===== src/rtl/spi_seq_ctrl.sv =====
// spi_seq_ctrl
//   Issues SPI transactions to NUM_CH external engines using a start/done
//   handshake. It optionally compares the response against a masked
//   expected value and retries on a mismatch. Each transaction has a
//   timeout, and there is a fixed idle gap between transactions.
//
// Ports
//   i_sys_clk_pin, i_rst      clock (rising edge), async active-high reset
//   i_cmd_*, o_cmd_ready      command channel (valid/ready)
//   o_spi_start               one-hot, one-clock start pulse to engine ch
//   o_spi_in_count/_bytes     tx byte count and payload, held until next accept
//   o_spi_out_count           rx byte count to the engine
//   i_spi_out_bytes           rx data from all engines, slice ch*8*MAX_RX_BYTES
//   i_spi_done                one-clock done pulse per engine
//   o_rsp_*                   one-clock response strobe; fields held until next strobe
//   o_busy, o_state_dbg       status and debug
//
// state  | meaning
// IDLE   | ready for a command
// LAUNCH | start pulse high for the latched channel
// WAIT   | waiting for done from that channel, timeout running
// CHECK  | compare captured rx data, decide ok / retry / mismatch
// GAP    | idle spacing before relaunch or return to IDLE
module spi_seq_ctrl #(
  parameter int NUM_CH       = 3,
  parameter int MAX_TX_BYTES = 4,
  parameter int MAX_RX_BYTES = 4,
  parameter int GAP_CYCLES   = 40000000,
  parameter int TIMEOUT_CYC  = 1000000,
  parameter int MAX_RETRY    = 7,
  localparam int CHW = (NUM_CH > 1) ? $clog2(NUM_CH) : 1,
  localparam int TXW = $clog2(MAX_TX_BYTES + 1),
  localparam int RXW = $clog2(MAX_RX_BYTES + 1),
  localparam int TXB = 8 * MAX_TX_BYTES,
  localparam int RXB = 8 * MAX_RX_BYTES
) (
  input  logic                  i_sys_clk_pin,
  input  logic                  i_rst,
  input  logic                  i_cmd_valid,
  output logic                  o_cmd_ready,
  input  logic [CHW-1:0]        i_cmd_ch,
  input  logic [TXW-1:0]        i_cmd_tx_len,
  input  logic [RXW-1:0]        i_cmd_rx_len,
  input  logic [TXB-1:0]        i_cmd_tx_data,
  input  logic                  i_cmd_chk_en,
  input  logic [RXB-1:0]        i_cmd_expect,
  input  logic [RXB-1:0]        i_cmd_mask,
  output logic [NUM_CH-1:0]     o_spi_start,
  output logic [TXW-1:0]        o_spi_in_count,
  output logic [RXW-1:0]        o_spi_out_count,
  output logic [TXB-1:0]        o_spi_in_bytes,
  input  logic [NUM_CH*RXB-1:0] i_spi_out_bytes,
  input  logic [NUM_CH-1:0]     i_spi_done,
  output logic                  o_rsp_valid,
  output logic [CHW-1:0]        o_rsp_ch,
  output logic [RXB-1:0]        o_rsp_data,
  output logic [1:0]            o_rsp_status,
  output logic                  o_busy,
  output logic [2:0]            o_state_dbg
);

  localparam int RTW = (MAX_RETRY > 0) ? $clog2(MAX_RETRY + 1) : 1;
  localparam int TOW = $clog2(TIMEOUT_CYC + 1);
  localparam int GW  = (GAP_CYCLES > 1) ? $clog2(GAP_CYCLES) : 1;

  localparam logic [TOW-1:0] TO_LAST  = TOW'(TIMEOUT_CYC - 1);
  localparam logic [GW-1:0]  GAP_LOAD = GW'(GAP_CYCLES - 1);
  localparam logic [RTW-1:0] RT_MAX   = RTW'(MAX_RETRY);

  localparam logic [1:0] ST_OK       = 2'b00;
  localparam logic [1:0] ST_MISMATCH = 2'b01;
  localparam logic [1:0] ST_TIMEOUT  = 2'b10;
  localparam logic [1:0] ST_BAD_CH   = 2'b11;

  typedef enum logic [2:0] {
    S_IDLE   = 3'd0,
    S_LAUNCH = 3'd1,
    S_WAIT   = 3'd2,
    S_CHECK  = 3'd3,
    S_GAP    = 3'd4
  } state_t;

  state_t            r_state;
  logic              r_cmd_ready;
  logic              r_busy;
  logic [CHW-1:0]    r_ch;
  logic [TXW-1:0]    r_tx_len;
  logic [RXW-1:0]    r_rx_len;
  logic [TXB-1:0]    r_tx_data;
  logic              r_chk_en;
  logic [RXB-1:0]    r_expect;
  logic [RXB-1:0]    r_mask;
  logic [NUM_CH-1:0] r_spi_start;
  logic [TOW-1:0]    r_to_cnt;
  logic [GW-1:0]     r_gap_cnt;
  logic [RTW-1:0]    r_retry;
  logic              r_relaunch;
  logic [RXB-1:0]    r_rx_cap;
  logic              r_rsp_valid;
  logic [CHW-1:0]    r_rsp_ch;
  logic [RXB-1:0]    r_rsp_data;
  logic [1:0]        r_rsp_status;

  logic [RXB-1:0]    w_len_mask;
  logic [RXB-1:0]    w_rx_slice;
  logic              w_done;
  logic              w_timeout;
  logic              w_match;
  logic              w_ch_ok;
  logic              w_accept;

  function automatic logic [NUM_CH-1:0] f_onehot(input logic [CHW-1:0] ch);
    f_onehot     = '0;
    f_onehot[ch] = 1'b1;
  endfunction

  // Byte lanes at or above rx_len are excluded from both capture and compare,
  // so rx_len = 0 always matches.
  always_comb begin
    w_len_mask = '0;
    for (int i = 0; i < MAX_RX_BYTES; i++) begin
      if (int'(r_rx_len) > i) w_len_mask[8*i +: 8] = 8'hFF;
    end
  end

  assign w_rx_slice = i_spi_out_bytes[r_ch*RXB +: RXB];
  assign w_done     = i_spi_done[r_ch];
  assign w_timeout  = (r_to_cnt >= TO_LAST);
  assign w_match    = (((r_rx_cap ^ r_expect) & r_mask & w_len_mask) == '0);
  assign w_ch_ok    = (int'(i_cmd_ch) < NUM_CH);
  assign w_accept   = i_cmd_valid && r_cmd_ready;

  always_ff @(posedge i_sys_clk_pin or posedge i_rst) begin
    if (i_rst) begin
      r_state      <= S_IDLE;
      r_cmd_ready  <= 1'b0;
      r_busy       <= 1'b0;
      r_ch         <= '0;
      r_tx_len     <= '0;
      r_rx_len     <= '0;
      r_tx_data    <= '0;
      r_chk_en     <= 1'b0;
      r_expect     <= '0;
      r_mask       <= '0;
      r_spi_start  <= '0;
      r_to_cnt     <= '0;
      r_gap_cnt    <= '0;
      r_retry      <= '0;
      r_relaunch   <= 1'b0;
      r_rx_cap     <= '0;
      r_rsp_valid  <= 1'b0;
      r_rsp_ch     <= '0;
      r_rsp_data   <= '0;
      r_rsp_status <= 2'b00;
    end else begin
      r_spi_start <= '0;
      r_rsp_valid <= 1'b0;
      case (r_state)
        S_IDLE: begin
          r_cmd_ready <= 1'b1;
          if (w_accept) begin
            r_ch      <= i_cmd_ch;
            r_tx_len  <= i_cmd_tx_len;
            r_rx_len  <= i_cmd_rx_len;
            r_tx_data <= i_cmd_tx_data;
            r_chk_en  <= i_cmd_chk_en;
            r_expect  <= i_cmd_expect;
            r_mask    <= i_cmd_mask;
            if (!w_ch_ok) begin
              r_rsp_valid  <= 1'b1;
              r_rsp_ch     <= i_cmd_ch;
              r_rsp_data   <= '0;
              r_rsp_status <= ST_BAD_CH;
            end else begin
              r_cmd_ready <= 1'b0;
              r_busy      <= 1'b1;
              r_spi_start <= f_onehot(i_cmd_ch);
              r_to_cnt    <= '0;
              r_retry     <= '0;
              r_relaunch  <= 1'b0;
              r_state     <= S_LAUNCH;
            end
          end
        end
        S_LAUNCH: begin
          // The timeout counts clocks since the start pulse, LAUNCH included.
          r_to_cnt <= r_to_cnt + TOW'(1);
          r_state  <= S_WAIT;
        end
        S_WAIT: begin
          if (w_done) begin
            r_rx_cap <= w_rx_slice & w_len_mask;
            r_state  <= S_CHECK;
          end else if (w_timeout) begin
            r_rsp_valid  <= 1'b1;
            r_rsp_ch     <= r_ch;
            r_rsp_data   <= '0;
            r_rsp_status <= ST_TIMEOUT;
            r_relaunch   <= 1'b0;
            r_gap_cnt    <= GAP_LOAD;
            r_state      <= S_GAP;
          end else begin
            r_to_cnt <= r_to_cnt + TOW'(1);
          end
        end
        S_CHECK: begin
          r_gap_cnt <= GAP_LOAD;
          r_state   <= S_GAP;
          if (!r_chk_en || w_match) begin
            r_rsp_valid  <= 1'b1;
            r_rsp_ch     <= r_ch;
            r_rsp_data   <= r_rx_cap;
            r_rsp_status <= ST_OK;
            r_relaunch   <= 1'b0;
          end else if (r_retry < RT_MAX) begin
            r_retry    <= r_retry + RTW'(1);
            r_relaunch <= 1'b1;
          end else begin
            r_rsp_valid  <= 1'b1;
            r_rsp_ch     <= r_ch;
            r_rsp_data   <= r_rx_cap;
            r_rsp_status <= ST_MISMATCH;
            r_relaunch   <= 1'b0;
          end
        end
        S_GAP: begin
          if (r_gap_cnt == '0) begin
            if (r_relaunch) begin
              r_relaunch  <= 1'b0;
              r_spi_start <= f_onehot(r_ch);
              r_to_cnt    <= '0;
              r_state     <= S_LAUNCH;
            end else begin
              r_retry     <= '0;
              r_busy      <= 1'b0;
              r_cmd_ready <= 1'b1;
              r_state     <= S_IDLE;
            end
          end else begin
            r_gap_cnt <= r_gap_cnt - GW'(1);
          end
        end
        default: begin
          r_busy      <= 1'b0;
          r_cmd_ready <= 1'b0;
          r_state     <= S_IDLE;
        end
      endcase
    end
  end

  assign o_cmd_ready     = r_cmd_ready;
  assign o_spi_start     = r_spi_start;
  assign o_spi_in_count  = r_tx_len;
  assign o_spi_out_count = r_rx_len;
  assign o_spi_in_bytes  = r_tx_data;
  assign o_rsp_valid     = r_rsp_valid;
  assign o_rsp_ch        = r_rsp_ch;
  assign o_rsp_data      = r_rsp_data;
  assign o_rsp_status    = r_rsp_status;
  assign o_busy          = r_busy;
  assign o_state_dbg     = r_state;

endmodule


===== config.mk =====
export PLATFORM = asap7
export DESIGN_NAME = spi_seq_ctrl
export DESIGN_NICKNAME = d
export VERILOG_FILES = /design/src/rtl/spi_seq_ctrl.sv
export SDC_FILE = /design/constraint.sdc
export NUM_CORES = 1
export LEC_CHECK = 0
export ABC_CLOCK_PERIOD_IN_PS = 840
export BUFFER_PORTS_ARGS = -buffer_cell BUFx2_ASAP7_75t_R
export CAP_MARGIN = 10
export CORE_ASPECT_RATIO = 1.4
export CORE_MARGIN = 0.75
export CORE_UTILIZATION = 50
export CORNER = TC
export CTS_CLUSTER_DIAMETER = 50
export DETAILED_ROUTE_END_ITERATION = 10
export PLACE_DENSITY = 0.88
export SLEW_MARGIN = 20
export SYNTH_ARGS = -nofsm -noshare
export SYNTH_HDL_FRONTEND = slang
export SYNTH_SLANG_ARGS = --single-unit

===== constraint.sdc =====
# times in ps, capacitances in fF
create_clock -name i_sys_clk_pin -period 840 [get_ports i_sys_clk_pin]
set_input_delay 210 -clock i_sys_clk_pin [delete_from_list [all_inputs] [get_ports i_sys_clk_pin]]
set_output_delay 210 -clock i_sys_clk_pin [all_outputs]
set_load 5 [all_outputs]

==> results of run 1 <==
-- kinds of logic (layout without fill, tap and decap cells) --
| logic type | after synthesis | count (layout) | synth area share (%) |
|---|---|---|---|
| flip-flops | 232 | 232 | 49.9 |
| other | 1 | 232 | 0.0248 |
| AO/OA/AOI/OAI | 407 | 407 | 24.3 |
| buffers and inverters | 225 | 477 | 6.78 |
| AND/OR/NAND/NOR | 309 | 309 | 15.6 |
| XOR/XNOR | 37 | 37 | 3.37 |
-- metal layers --
layer | vias to the layer above | share of wire (%)
M7 | - | 0
M6 | 0 | 0
M5 | 0 | 4.7
M4 | 191 | 13
M3 | 1021 | 52
M2 | 7200 | 30
M1 | 4789 | -
-- critical path: cells and delay by family, from the launching register on --
family                 cells  cell delay (ps)
and+or+nand+nor            2              120
AOI/OAI and AO/OA          3              166
buffers and inverters      2              121
DFF                        1              115
-- power groups by stage --
stage	clock network (uW)	registers, uW	logic (uW)
3_3_place_gp	0	235	35.7
6_report	217	228	37.6
3_5_place_dp	0	235	35.8
2_1_floorplan	0	236	16.7
5_1_grt	227	228	39.9
4_1_cts	219	229	36.0
-- per-stage QoR --
| stage | hold WS (ps) | util [%] | instance area (um^2) |
|---|---|---|---|
| after floorplan | 54.8 | - | 186 |
| after global placement | 56.3 | 59.4 | 208 |
| after detailed placement | 56.8 | 59.4 | 208 |
| after CTS | 56.3 | 60.7 | 213 |
| after global routing | 57.3 | 61.2 | 214 |
| final | 55.5 | 61.2 | 214 |
-- cell type report --
class	count	area [um^2]	area share [%]
clock inverter	1	0.0729	0.0340
inverter	153	6.78	3.16
sequential	232	87.9	41.0
clock buffer	19	4.48	2.09
multi-input combinational	753	76.3	35.6
tap	164	4.78	2.23
timing repair buffer	304	24.0	11.2
tie	232	10.1	4.73
-- cell usage in the layout, fill, tap and decap left out, drive strengths merged, types with 48 or more instances in the layout --
cell type	instances
OAI21	48
INV	154
AND3	55
OA21	126
AO21	145
AND2	61
DFFASRHQN	232
NAND2	87
OR3	54
BUF	323
TIEHI	232
-- flip-flops by register name (all words and copies together), names as in the netlist, 2 cells and up --
| name | count |
|---|---|
| r_ch | 2 |
| o_spi_out_count | 3 |
| r_expect | 32 |
| o_state_dbg | 3 |
| r_rx_cap | 32 |
| o_spi_start | 3 |
| r_gap_cnt | 26 |
| r_to_cnt | 20 |
| o_spi_in_bytes | 32 |
| r_mask | 32 |
| o_spi_in_count | 3 |
| o_rsp_ch | 2 |
| o_rsp_data | 32 |
| r_retry | 3 |
| o_rsp_status | 2 |
-- path summary, 6_finish.rpt --
check                               startpoint        endpoint  slack (ps)  cells after the start
worst min-delay path            o_rsp_data[28]  o_rsp_data[28]          56                      1
worst min register to register  o_rsp_data[28]  o_rsp_data[28]          56                      1
worst max register to register  o_state_dbg[2]   r_gap_cnt[10]         284                      7
max in group asynchronous                i_rst     r_rx_cap[6]         506                      4
min in group asynchronous                i_rst       r_mask[6]         136                      2
worst max-delay path            o_state_dbg[2]   r_gap_cnt[10]         284                      7
==> out/metrics.cfg, run 1 <==
[setup_path]
cp_max_fo = 22
cp.arrival_ps = 613
crit_top_cell = INVx1
cp.required_ps = 897
crit_slowest_cell = DFFASRHQNx1
critPathMaxStageDelay_ps = 115
path_class = reg -> reg
critPathLaunchType = flop
cp-end-kind = flop
path_cells = INVx1, NAND2x1, AO21x1, AND2x2, INVx1, OA211x2, AOI21x1

[power_and_ir_drop]
seqPwrFrac_pct = 47.2
total_power_uw = 483
combPwrFrac_pct = 7.8
switching_power_uw = 128
p_per_area_nw_per_um2 = 2250
sw_frac_of_total_pct = 26.4
leakage_uw = 0.187
pwr-share-clk_pct = 45.0
ir_drop_uv = 2620
p_int_uw = 355

[yosys]
syn_inst = 1211
synth_warnings = 1
yosysMostFrequentCell = DFFASRHQNx1
synthTopCellsByArea = DFFASRHQNx1, OA21x2, AO21x1
netlist_area_um2 = 176
ys_seq_area_share_pct = 49.9
ys_ff_latch = 232
synth_ff_type = DFFASRHQNx1
async_flop_share_pct = 100
avgSynthCellArea_um2 = 0.145
synth_common_cells = DFFASRHQNx1, INVx1, AO21x1
synth_top_area_cell = DFFASRHQNx1
ys_types = 27
synth_top_area_share_pct = 49.9

[clock_tree]
clock-sinks = 232
ctsHoldBuffers = 0
cts_setup_buffers = 0
cts_buffers = 13
clk_pin_slew_ps = 17
root_buffer = BUFx8
clockBufferDepth = 3
clock_latency_ps = 82
tritoncts = done
cts_htree_levels = 1
cts.repair.resized = 0

[placement]
dp.cells = 1834
portBuffers = 289
place_ws_ps = 261
hpwl_um = 2960
place_congestion = 0.572

[route]
wl_m4_um = 543
wl_per_cell_um = 2.20
route.vias.total = 13200
routed_wl_um = 4100
route.detailed.drc = 0
drtAntennaViolNets = 0
m2_length_um = 1250
first_pass_iters = 4
wl_m3_um = 2120
vias_per_cell = 7.10
first_iter_violations = 234

[sta]
setup_violations = 0
hold_violations = 0
tightest_slew_ps = 213
fin_crit_ps = 556
fin_crit_sh_pct = 66.1
fmax_mhz = 1800
slew_headroom_pct = 33.4
rsz0062_at_grt = false
worst_slack_ps = 284
fin_skew_ps = 10.0
setup_tns_ps = 0
maxSlewViolCount = 0

[global_route]
use_m2_pct = 25.8
track_usage_pct = 11.7
grt_pass1_wl_um = 6290
grt-ovfl-total = 0
grt_max_degree = 132
grt_most_used_layer = M2
grt_pass1_vias = 12300
use_m4_pct = 3.09
gr-usage-m3_pct = 25.3

[floorplan]
die_area_um2 = 412
die_y_um = 23.7
core-area_um2 = 350
rows = 82
start_util_pct = 50.3
die_w_um = 17.4
ios = 290

[finish]
fillers = 1694
syn_to_final_growth_pct = 21.7
layout-drive-gt1-share_pct = 34.0
fin_nets = 1896
diodes = 0
instances_no_fill = 1858

[worst_hold_path]
hold_path_class = reg -> reg

[status]
status = finished, final reports clean

[flow_run]
cap_violations = 0

No activity file was read; power rests on OpenSTA's default activity.
==> run 2: changes to the inputs <==
ABC_AREA = 1   (was unset)
ABC_CLOCK_PERIOD_IN_PS = 470   (was 840)
PLACE_DENSITY = 0.87   (was 0.88)
clock period = 470 ps   (was 840 ps; I/O delays follow)
==> run 2 against run 1 <==
  * Sequential share of layout area fell by 3.9 points
  * Wire length increased by 13%
  * Die area grew 11%
  * Global-route usage rose by 0.44 points
  * Worst hold slack worse by 3.4 ps
  * Via count rose by 13%
  * Non-clock buffer count is 16 higher
  * Setup slack worse by 220 ps
  * Core utilization down 0.33 points
  * Cell area rose by 10%
  * Critical path type unchanged
==> out/metrics.cfg, run 2 <==
[status]
status = finished, final reports clean

[route]
route.vias.total = 14900  ; +13%
first_iter_violations = 309  ; +32%
wl_per_cell_um = 2.20  ; -0.40%
vias_per_cell = 7.07  ; -0.55%
route.detailed.drc = 0  ; unchanged
wl_m3_um = 2380  ; +12%
wl_m4_um = 561  ; +3.3%
first_pass_iters = 4  ; unchanged
routed_wl_um = 4640  ; +13%
drtAntennaViolNets = 0  ; unchanged
m2_length_um = 1460  ; +17%

[yosys]
yosysMostFrequentCell = DFFASRHQNx1
async_flop_share_pct = 100  ; unchanged
avgSynthCellArea_um2 = 0.137  ; -5.7%
ys_types = 37  ; +37%
synth_fa_ha_area_share_pct = 0  ; unchanged
synthTopCellsByArea = DFFASRHQNx1, NAND2x1, OAI21x1
syn_inst = 1438  ; +19%
synth_xor_area_share_pct = 1.54  ; -1.8 points
synth_warnings = 1  ; unchanged
post_synth_and_or_nand_nor_area_fraction_pct = 25.8  ; +10 points
ys_ff_latch = 232  ; unchanged
synth_comb_area_leader = simple AND/OR/NAND/NOR gates
synth_top_area_cell = DFFASRHQNx1
synth_top_area_share_pct = 44.6  ; -5.4 points
synth_common_cells = DFFASRHQNx1, NAND2x1, INVx1
netlist_area_um2 = 197  ; +12%
synth_compound_area_share_pct = 21.0  ; -3.3 points
synth_ff_type = DFFASRHQNx1
ys_seq_area_share_pct = 44.6  ; -5.4 points

[clock_tree]
tritoncts = done
cts_buffers = 14  ; +1
clock-sinks = 232  ; unchanged
clk_pin_slew_ps = 21  ; +4 ps
clockBufferDepth = 3  ; unchanged
cts_setup_buffers = 0  ; unchanged
cts_htree_levels = 1  ; unchanged
clock_latency_ps = 84  ; about the same
root_buffer = BUFx8
ctsHoldBuffers = 0  ; unchanged
cts.repair.resized = 0  ; unchanged

[floorplan]
core-area_um2 = 389  ; +11%
rows = 86  ; +4.9%
start_util_pct = 50.8  ; +0.48 points
die_area_um2 = 457  ; +11%
die_w_um = 18.3  ; +5.3%
ios = 290  ; unchanged
die_y_um = 25.0  ; +5.5%

[power_and_ir_drop]
pwr-share-clk_pct = 14.4  ; -31 points
total_power_uw = 2980  ; +520%
switching_power_uw = 1380  ; +980%
p_per_area_nw_per_um2 = 12600  ; +460%
ir_drop_uv = 4130  ; +57%
seqPwrFrac_pct = 33.7  ; -14 points
sw_frac_of_total_pct = 46.5  ; +20 points
leakage_uw = 0.161  ; -14%
p_int_uw = 1590  ; +350%
combPwrFrac_pct = 52.0  ; +44 points

[sta]
setup_violations = 0  ; unchanged
fin_crit_sh_pct = 85.5  ; +19 points
hold_slack_ps = 52.1  ; -3.40 ps
tightest_slew_ps = 198  ; -15.1 ps
setup_tns_ps = 0  ; unchanged
maxSlewViolCount = 0  ; unchanged
hold_violations = 0  ; unchanged
slew_headroom_pct = 38.1  ; +4.7 points
fin_skew_ps = 8.68  ; -1.35 ps
fmax_mhz = 2490  ; +38%
rsz0062_at_grt = false
fin_crit_ps = 402  ; -153 ps

[finish]
multi_input_area_um2 = 95.4  ; +25%
syn_to_final_growth_pct = 19.9
final_cell_mix = BUFx2, DFFASRHQNx1, TIEHIx1, NAND2x1, INVx1
layout-drive-gt1-share_pct = 23.1  ; -11 points
ff_latch_area_um2 = 87.9  ; unchanged
instances_no_fill = 2115  ; +14%
utilization_pct = 60.9  ; -0.33 points
final_common_cell = BUFx2
fillers = 1925  ; +14%
fin_nets = 2142  ; +13%
diodes = 0  ; unchanged

[setup_path]
path_class = reg -> reg
critPathLaunchType = flop
critPathMaxStageDelay_ps = 82  ; -33 ps
setup.worst_path.start = r_gap_cnt[3]
r2r_slack_ps = 68  ; -217 ps
cp.arrival_ps = 460  ; -153 ps
cp.required_ps = 528  ; -369 ps
crit_top_cell = OAI21x1
path_cells = NAND2x2, NOR2x2, NAND2x2, NOR3x1, NAND3x1, OAI21x1, NAND2x1, BUFx6f, OAI21x1, OAI21x1
reg2reg_from = r_gap_cnt[3]
cp-end-kind = flop
crit_slowest_cell = DFFASRHQNx1
cp_max_fo = 19  ; -14%

[worst_hold_path]
worstHoldStart = i_cmd_expect[2]
hold_path_class = in -> reg

[global_route]
grt_pass1_wl_um = 7210  ; +15%
grt_pass1_vias = 14000  ; +14%
grt-ovfl-total = 0  ; unchanged
grt_max_degree = 96  ; -27%
track_usage_pct = 12.1  ; +0.44 points

[placement]
dp.cells = 2091  ; +14%
place_congestion = 0.596  ; +4.1%
hpwl_um = 3540  ; +20%
portBuffers = 289  ; unchanged

[flow_run]
cap_violations = 0  ; unchanged

run 2: cell types whose count changed after synthesis, moves of 27 or more:
| cell | change |
|---|---|
| AOI21x1 | +31 |
| OA21x2 | -115 |
| INVx1 | +31 |
| OAI21x1 | +78 |
| NAND2x1 | +115 |
| XNOR2x2 | -27 |
| NOR2x1 | +138 |
| AND3x1 | +37 |
run 2: stage by stage:
step           setup WS, ps  area [um^2]
5_1_grt                48.9          237
6_report               67.9          237
3_5_place_dp           66.9          231
3_3_place_gp           67.7          231
2_1_floorplan          41.5          207
4_1_cts                71.3          237
run 2: worst paths after layout:
check / endpoint / cells after the start
max in group asynchronous: o_rsp_data[24] / 3
worst max-delay path: r_to_cnt[11] / 10
worst min-delay path: r_expect[2] / 2
worst min register to register: o_busy / 1
min in group asynchronous: o_spi_in_count[0] / 2
worst max register to register: r_to_cnt[11] / 10
run 2: routing by layer:
metal  up-vias  track usage (%)  part of all wire (%)
M1        5433                -                     -
M2        8151             26.3                    31
M3        1155             26.5                    51
M4         198             2.63                    12
M5           4             3.69                   5.4
M6           4                0                     0
M7           -                0                     0
run 2: final cells by class:
type / instances / share of cell area (%)
multi-input combinational: 948 / 40.3
sequential: 232 / 37.2
timing repair buffer: 320 / 10.3
tie: 232 / 4.29
inverter: 187 / 3.54
tap: 172 / 2.12
clock buffer: 20 / 2.10
clock inverter: 4 / 0.136
run 2: kinds of logic (layout without fill, tap and decap cells):
kind of cell    count (synthesis)  count (layout)
compound gates                370             370
flops                         232             232
other cells                     1             232
buf+inv                       257             531
xor+xnor                       19              19
simple gates                  559             559
run 2: power by group through the flow:
stage / Combinational [uW] / Clock (uW) / Sequential (uW)
2_1_floorplan: 1290 / 0 / 982
3_3_place_gp: 1520 / 0 / 1010
3_5_place_dp: 1540 / 0 / 1010
4_1_cts: 1540 / 430 / 1000
5_1_grt: 1610 / 444 / 1010
6_report: 1550 / 427 / 1000
run 2: critical path: cells and delay by family (launching register included):
| family | cells | cell delay [ps] |
|---|---|---|
| AOI/OAI and AO/OA | 3 | 71 |
| buffers and inverters | 1 | 41 |
| DFF | 1 | 82 |
| and+or+nand+nor | 6 | 177 |
==> run 3: changes to the inputs <==
CORE_UTILIZATION = 31   (was 50)
PLACE_DENSITY = 0.63   (was 0.87)
==> run 3 against run 2 <==
  * Global-route usage shrank 3.6 points
  * Non-clock buffer count grew 3
  * Register-to-register slack lost 7 ps
  * Core utilization shrank 23 points
  * Die area grew 56%
  * Total power grew 0.76%
  * Clock skew grew 1.4 ps
  * Combinational power is essentially flat
  * Sequential share of layout area shrank 0.28 points
  * Critical endpoint is now o_rsp_data[19]
  * Largest cell class unchanged
==> out/metrics.cfg, run 3 (same netlist as run 2, synthesis figures left out) <==
[clock_tree]
root_buffer = BUFx8
tritoncts = done
clockBufferDepth = 3  ; unchanged
cts_htree_levels = 1  ; unchanged
ctsHoldBuffers = 0  ; unchanged
clock_latency_ps = 87  ; +4 ps
clock-sinks = 232  ; unchanged
cts_setup_buffers = 0  ; unchanged
cts.repair.resized = 0  ; unchanged
clk_pin_slew_ps = 19  ; -2 ps
cts_buffers = 15  ; +1

[setup_path]
cp-end-kind = flop
cp_max_fo = 14  ; -5
critPathLaunchType = flop
cp.required_ps = 536  ; +8 ps
cp.arrival_ps = 475  ; +15 ps
path_class = reg -> reg

[power_and_ir_drop]
p_per_area_nw_per_um2 = 12600  ; about the same
sw_frac_of_total_pct = 46.7  ; +0.17 points
switching_power_uw = 1400  ; +1.1%
leakage_uw = 0.162  ; +0.43%
seqPwrFrac_pct = 33.3  ; -0.4 points
combPwrFrac_pct = 51.9  ; about the same
ir_drop_uv = 6370  ; +54%
pwr-share-clk_pct = 14.7  ; +0.3 points
p_int_uw = 1600  ; +0.45%
total_power_uw = 3000  ; +0.76%

[floorplan]
start_util_pct = 31.2  ; -20 points
ios = 290  ; unchanged
rows = 110  ; +28%
die_area_um2 = 716  ; +56%
die_w_um = 22.8  ; +25%
die_y_um = 31.4  ; +25%
core-area_um2 = 632  ; +63%

[global_route]
grt_pass1_vias = 13700  ; -2.3%
track_usage_pct = 8.52  ; -3.6 points
grt_max_degree = 78  ; -19%
grt-ovfl-total = 0  ; unchanged
grt_pass1_wl_um = 7780  ; +7.9%

[placement]
hpwl_um = 3910  ; +10%
place_congestion = 0.576  ; -3.4%
portBuffers = 289  ; unchanged

[flow_run]
cap_violations = 0  ; unchanged

[route]
vias_per_cell = 6.80  ; -3.7%
first_pass_iters = 4  ; unchanged
drtAntennaViolNets = 0  ; unchanged
wl_per_cell_um = 2.38  ; +8.2%
route.detailed.drc = 0  ; unchanged
routed_wl_um = 5140  ; +11%
first_iter_violations = 291  ; -5.8%
route.vias.total = 14700  ; -1.5%

[worst_hold_path]
hold_path_class = in -> async

[sta]
fin_crit_sh_pct = 87.0  ; +1.4 points
setup_tns_ps = 0  ; unchanged
maxSlewViolCount = 0  ; unchanged
fin_skew_ps = 10.1  ; +1.40 ps
setup_violations = 0  ; unchanged
rsz0062_at_grt = false
slew_headroom_pct = 33.5  ; -4.7 points
fin_crit_ps = 409  ; +6.66 ps
tightest_slew_ps = 213  ; +14.9 ps
hold_violations = 0  ; unchanged
fmax_mhz = 2450  ; -1.6%

[finish]
final_cell_mix = BUFx2, DFFASRHQNx1, TIEHIx1, NAND2x1, INVx1
diodes = 0  ; unchanged
fillers = 3066  ; +59%
fin_nets = 2146  ; +0.19%
layout-drive-gt1-share_pct = 23.1  ; +0.079 points
final_common_cell = BUFx2
syn_to_final_growth_pct = 20.8

[status]
status = finished, final reports clean

run 3: final timing paths:
kind	start	end	slack, ps	cells past startpoint
max	o_spi_out_count[2]	o_rsp_data[19]	61	10
min	i_rst	o_spi_in_count[0]	44	2
max reg2reg	o_spi_out_count[2]	o_rsp_data[19]	61	10
min reg2reg	o_busy	o_busy	58	1
max in group asynchronous	i_rst	o_rsp_data[26]	271	3
min in group i_sys_clk_pin	i_cmd_mask[24]	r_mask[24]	50	2
run 3: layout make-up:
cell class,instances,area (um^2),area share (%)
Timing Repair Buffer,323,24.7,10.4
Tie cell,232,10.1,4.26
Multi-Input combinational cell,948,95.4,40.0
Clock buffer,20,5.07,2.13
Inverter,187,8.38,3.52
Tap cell,220,6.42,2.69
Sequential cell,232,87.9,36.9
Clock inverter,3,0.335,0.141
run 3: worst max-delay path, cell delays in order (launching register included):
cell and delay [ps]:
DFFASRHQNx1 78, BUFx6f 33, AND2x2 37, INVx1 17, OAI21x1 14, NAND2x1 17, OAI21x1 19, OAI21x1 80
BUFx6f 49, NAND2x1 14, NAND2x1 14
run 3: power by group through the flow:
stage                     clock network (uW)  logic (uW)  registers [uW]
after floorplan                            0        1290             982
after global placement                     0        1550            1010
after detailed placement                   0        1560            1010
after CTS                                450        1570            1000
after global routing                     466        1640            1010
final                                    442        1560             999
run 3: metrics by stage:
stage | util (%) | setup slack, ps | instance area, um^2 | hold WS, ps | std cells
final | 37.7 | 61.3 | 238 | 44.2 | 2165
after global routing | 37.7 | 39.0 | 238 | 45.1 | 2165
after CTS | 37.7 | 61.0 | 238 | 46.4 | 2165
after detailed placement | 36.9 | 65.0 | 233 | 58.0 | 2142
after global placement | 36.9 | 69.0 | 233 | 57.5 | 2142
after floorplan | - | 41.5 | 207 | 54.8 | 1669
run 3: per-layer routing:
metal / vias to the layer above / global-route usage [%] / wire length (um)
M5: 0 / 2.58 / 238
M2: 8265 / 18.4 / 1820
M1: 5439 / - / -
M7: - / 0 / 0
M4: 187 / 2.20 / 465
M3: 834 / 18.2 / 2620
M6: 0 / 0 / 0
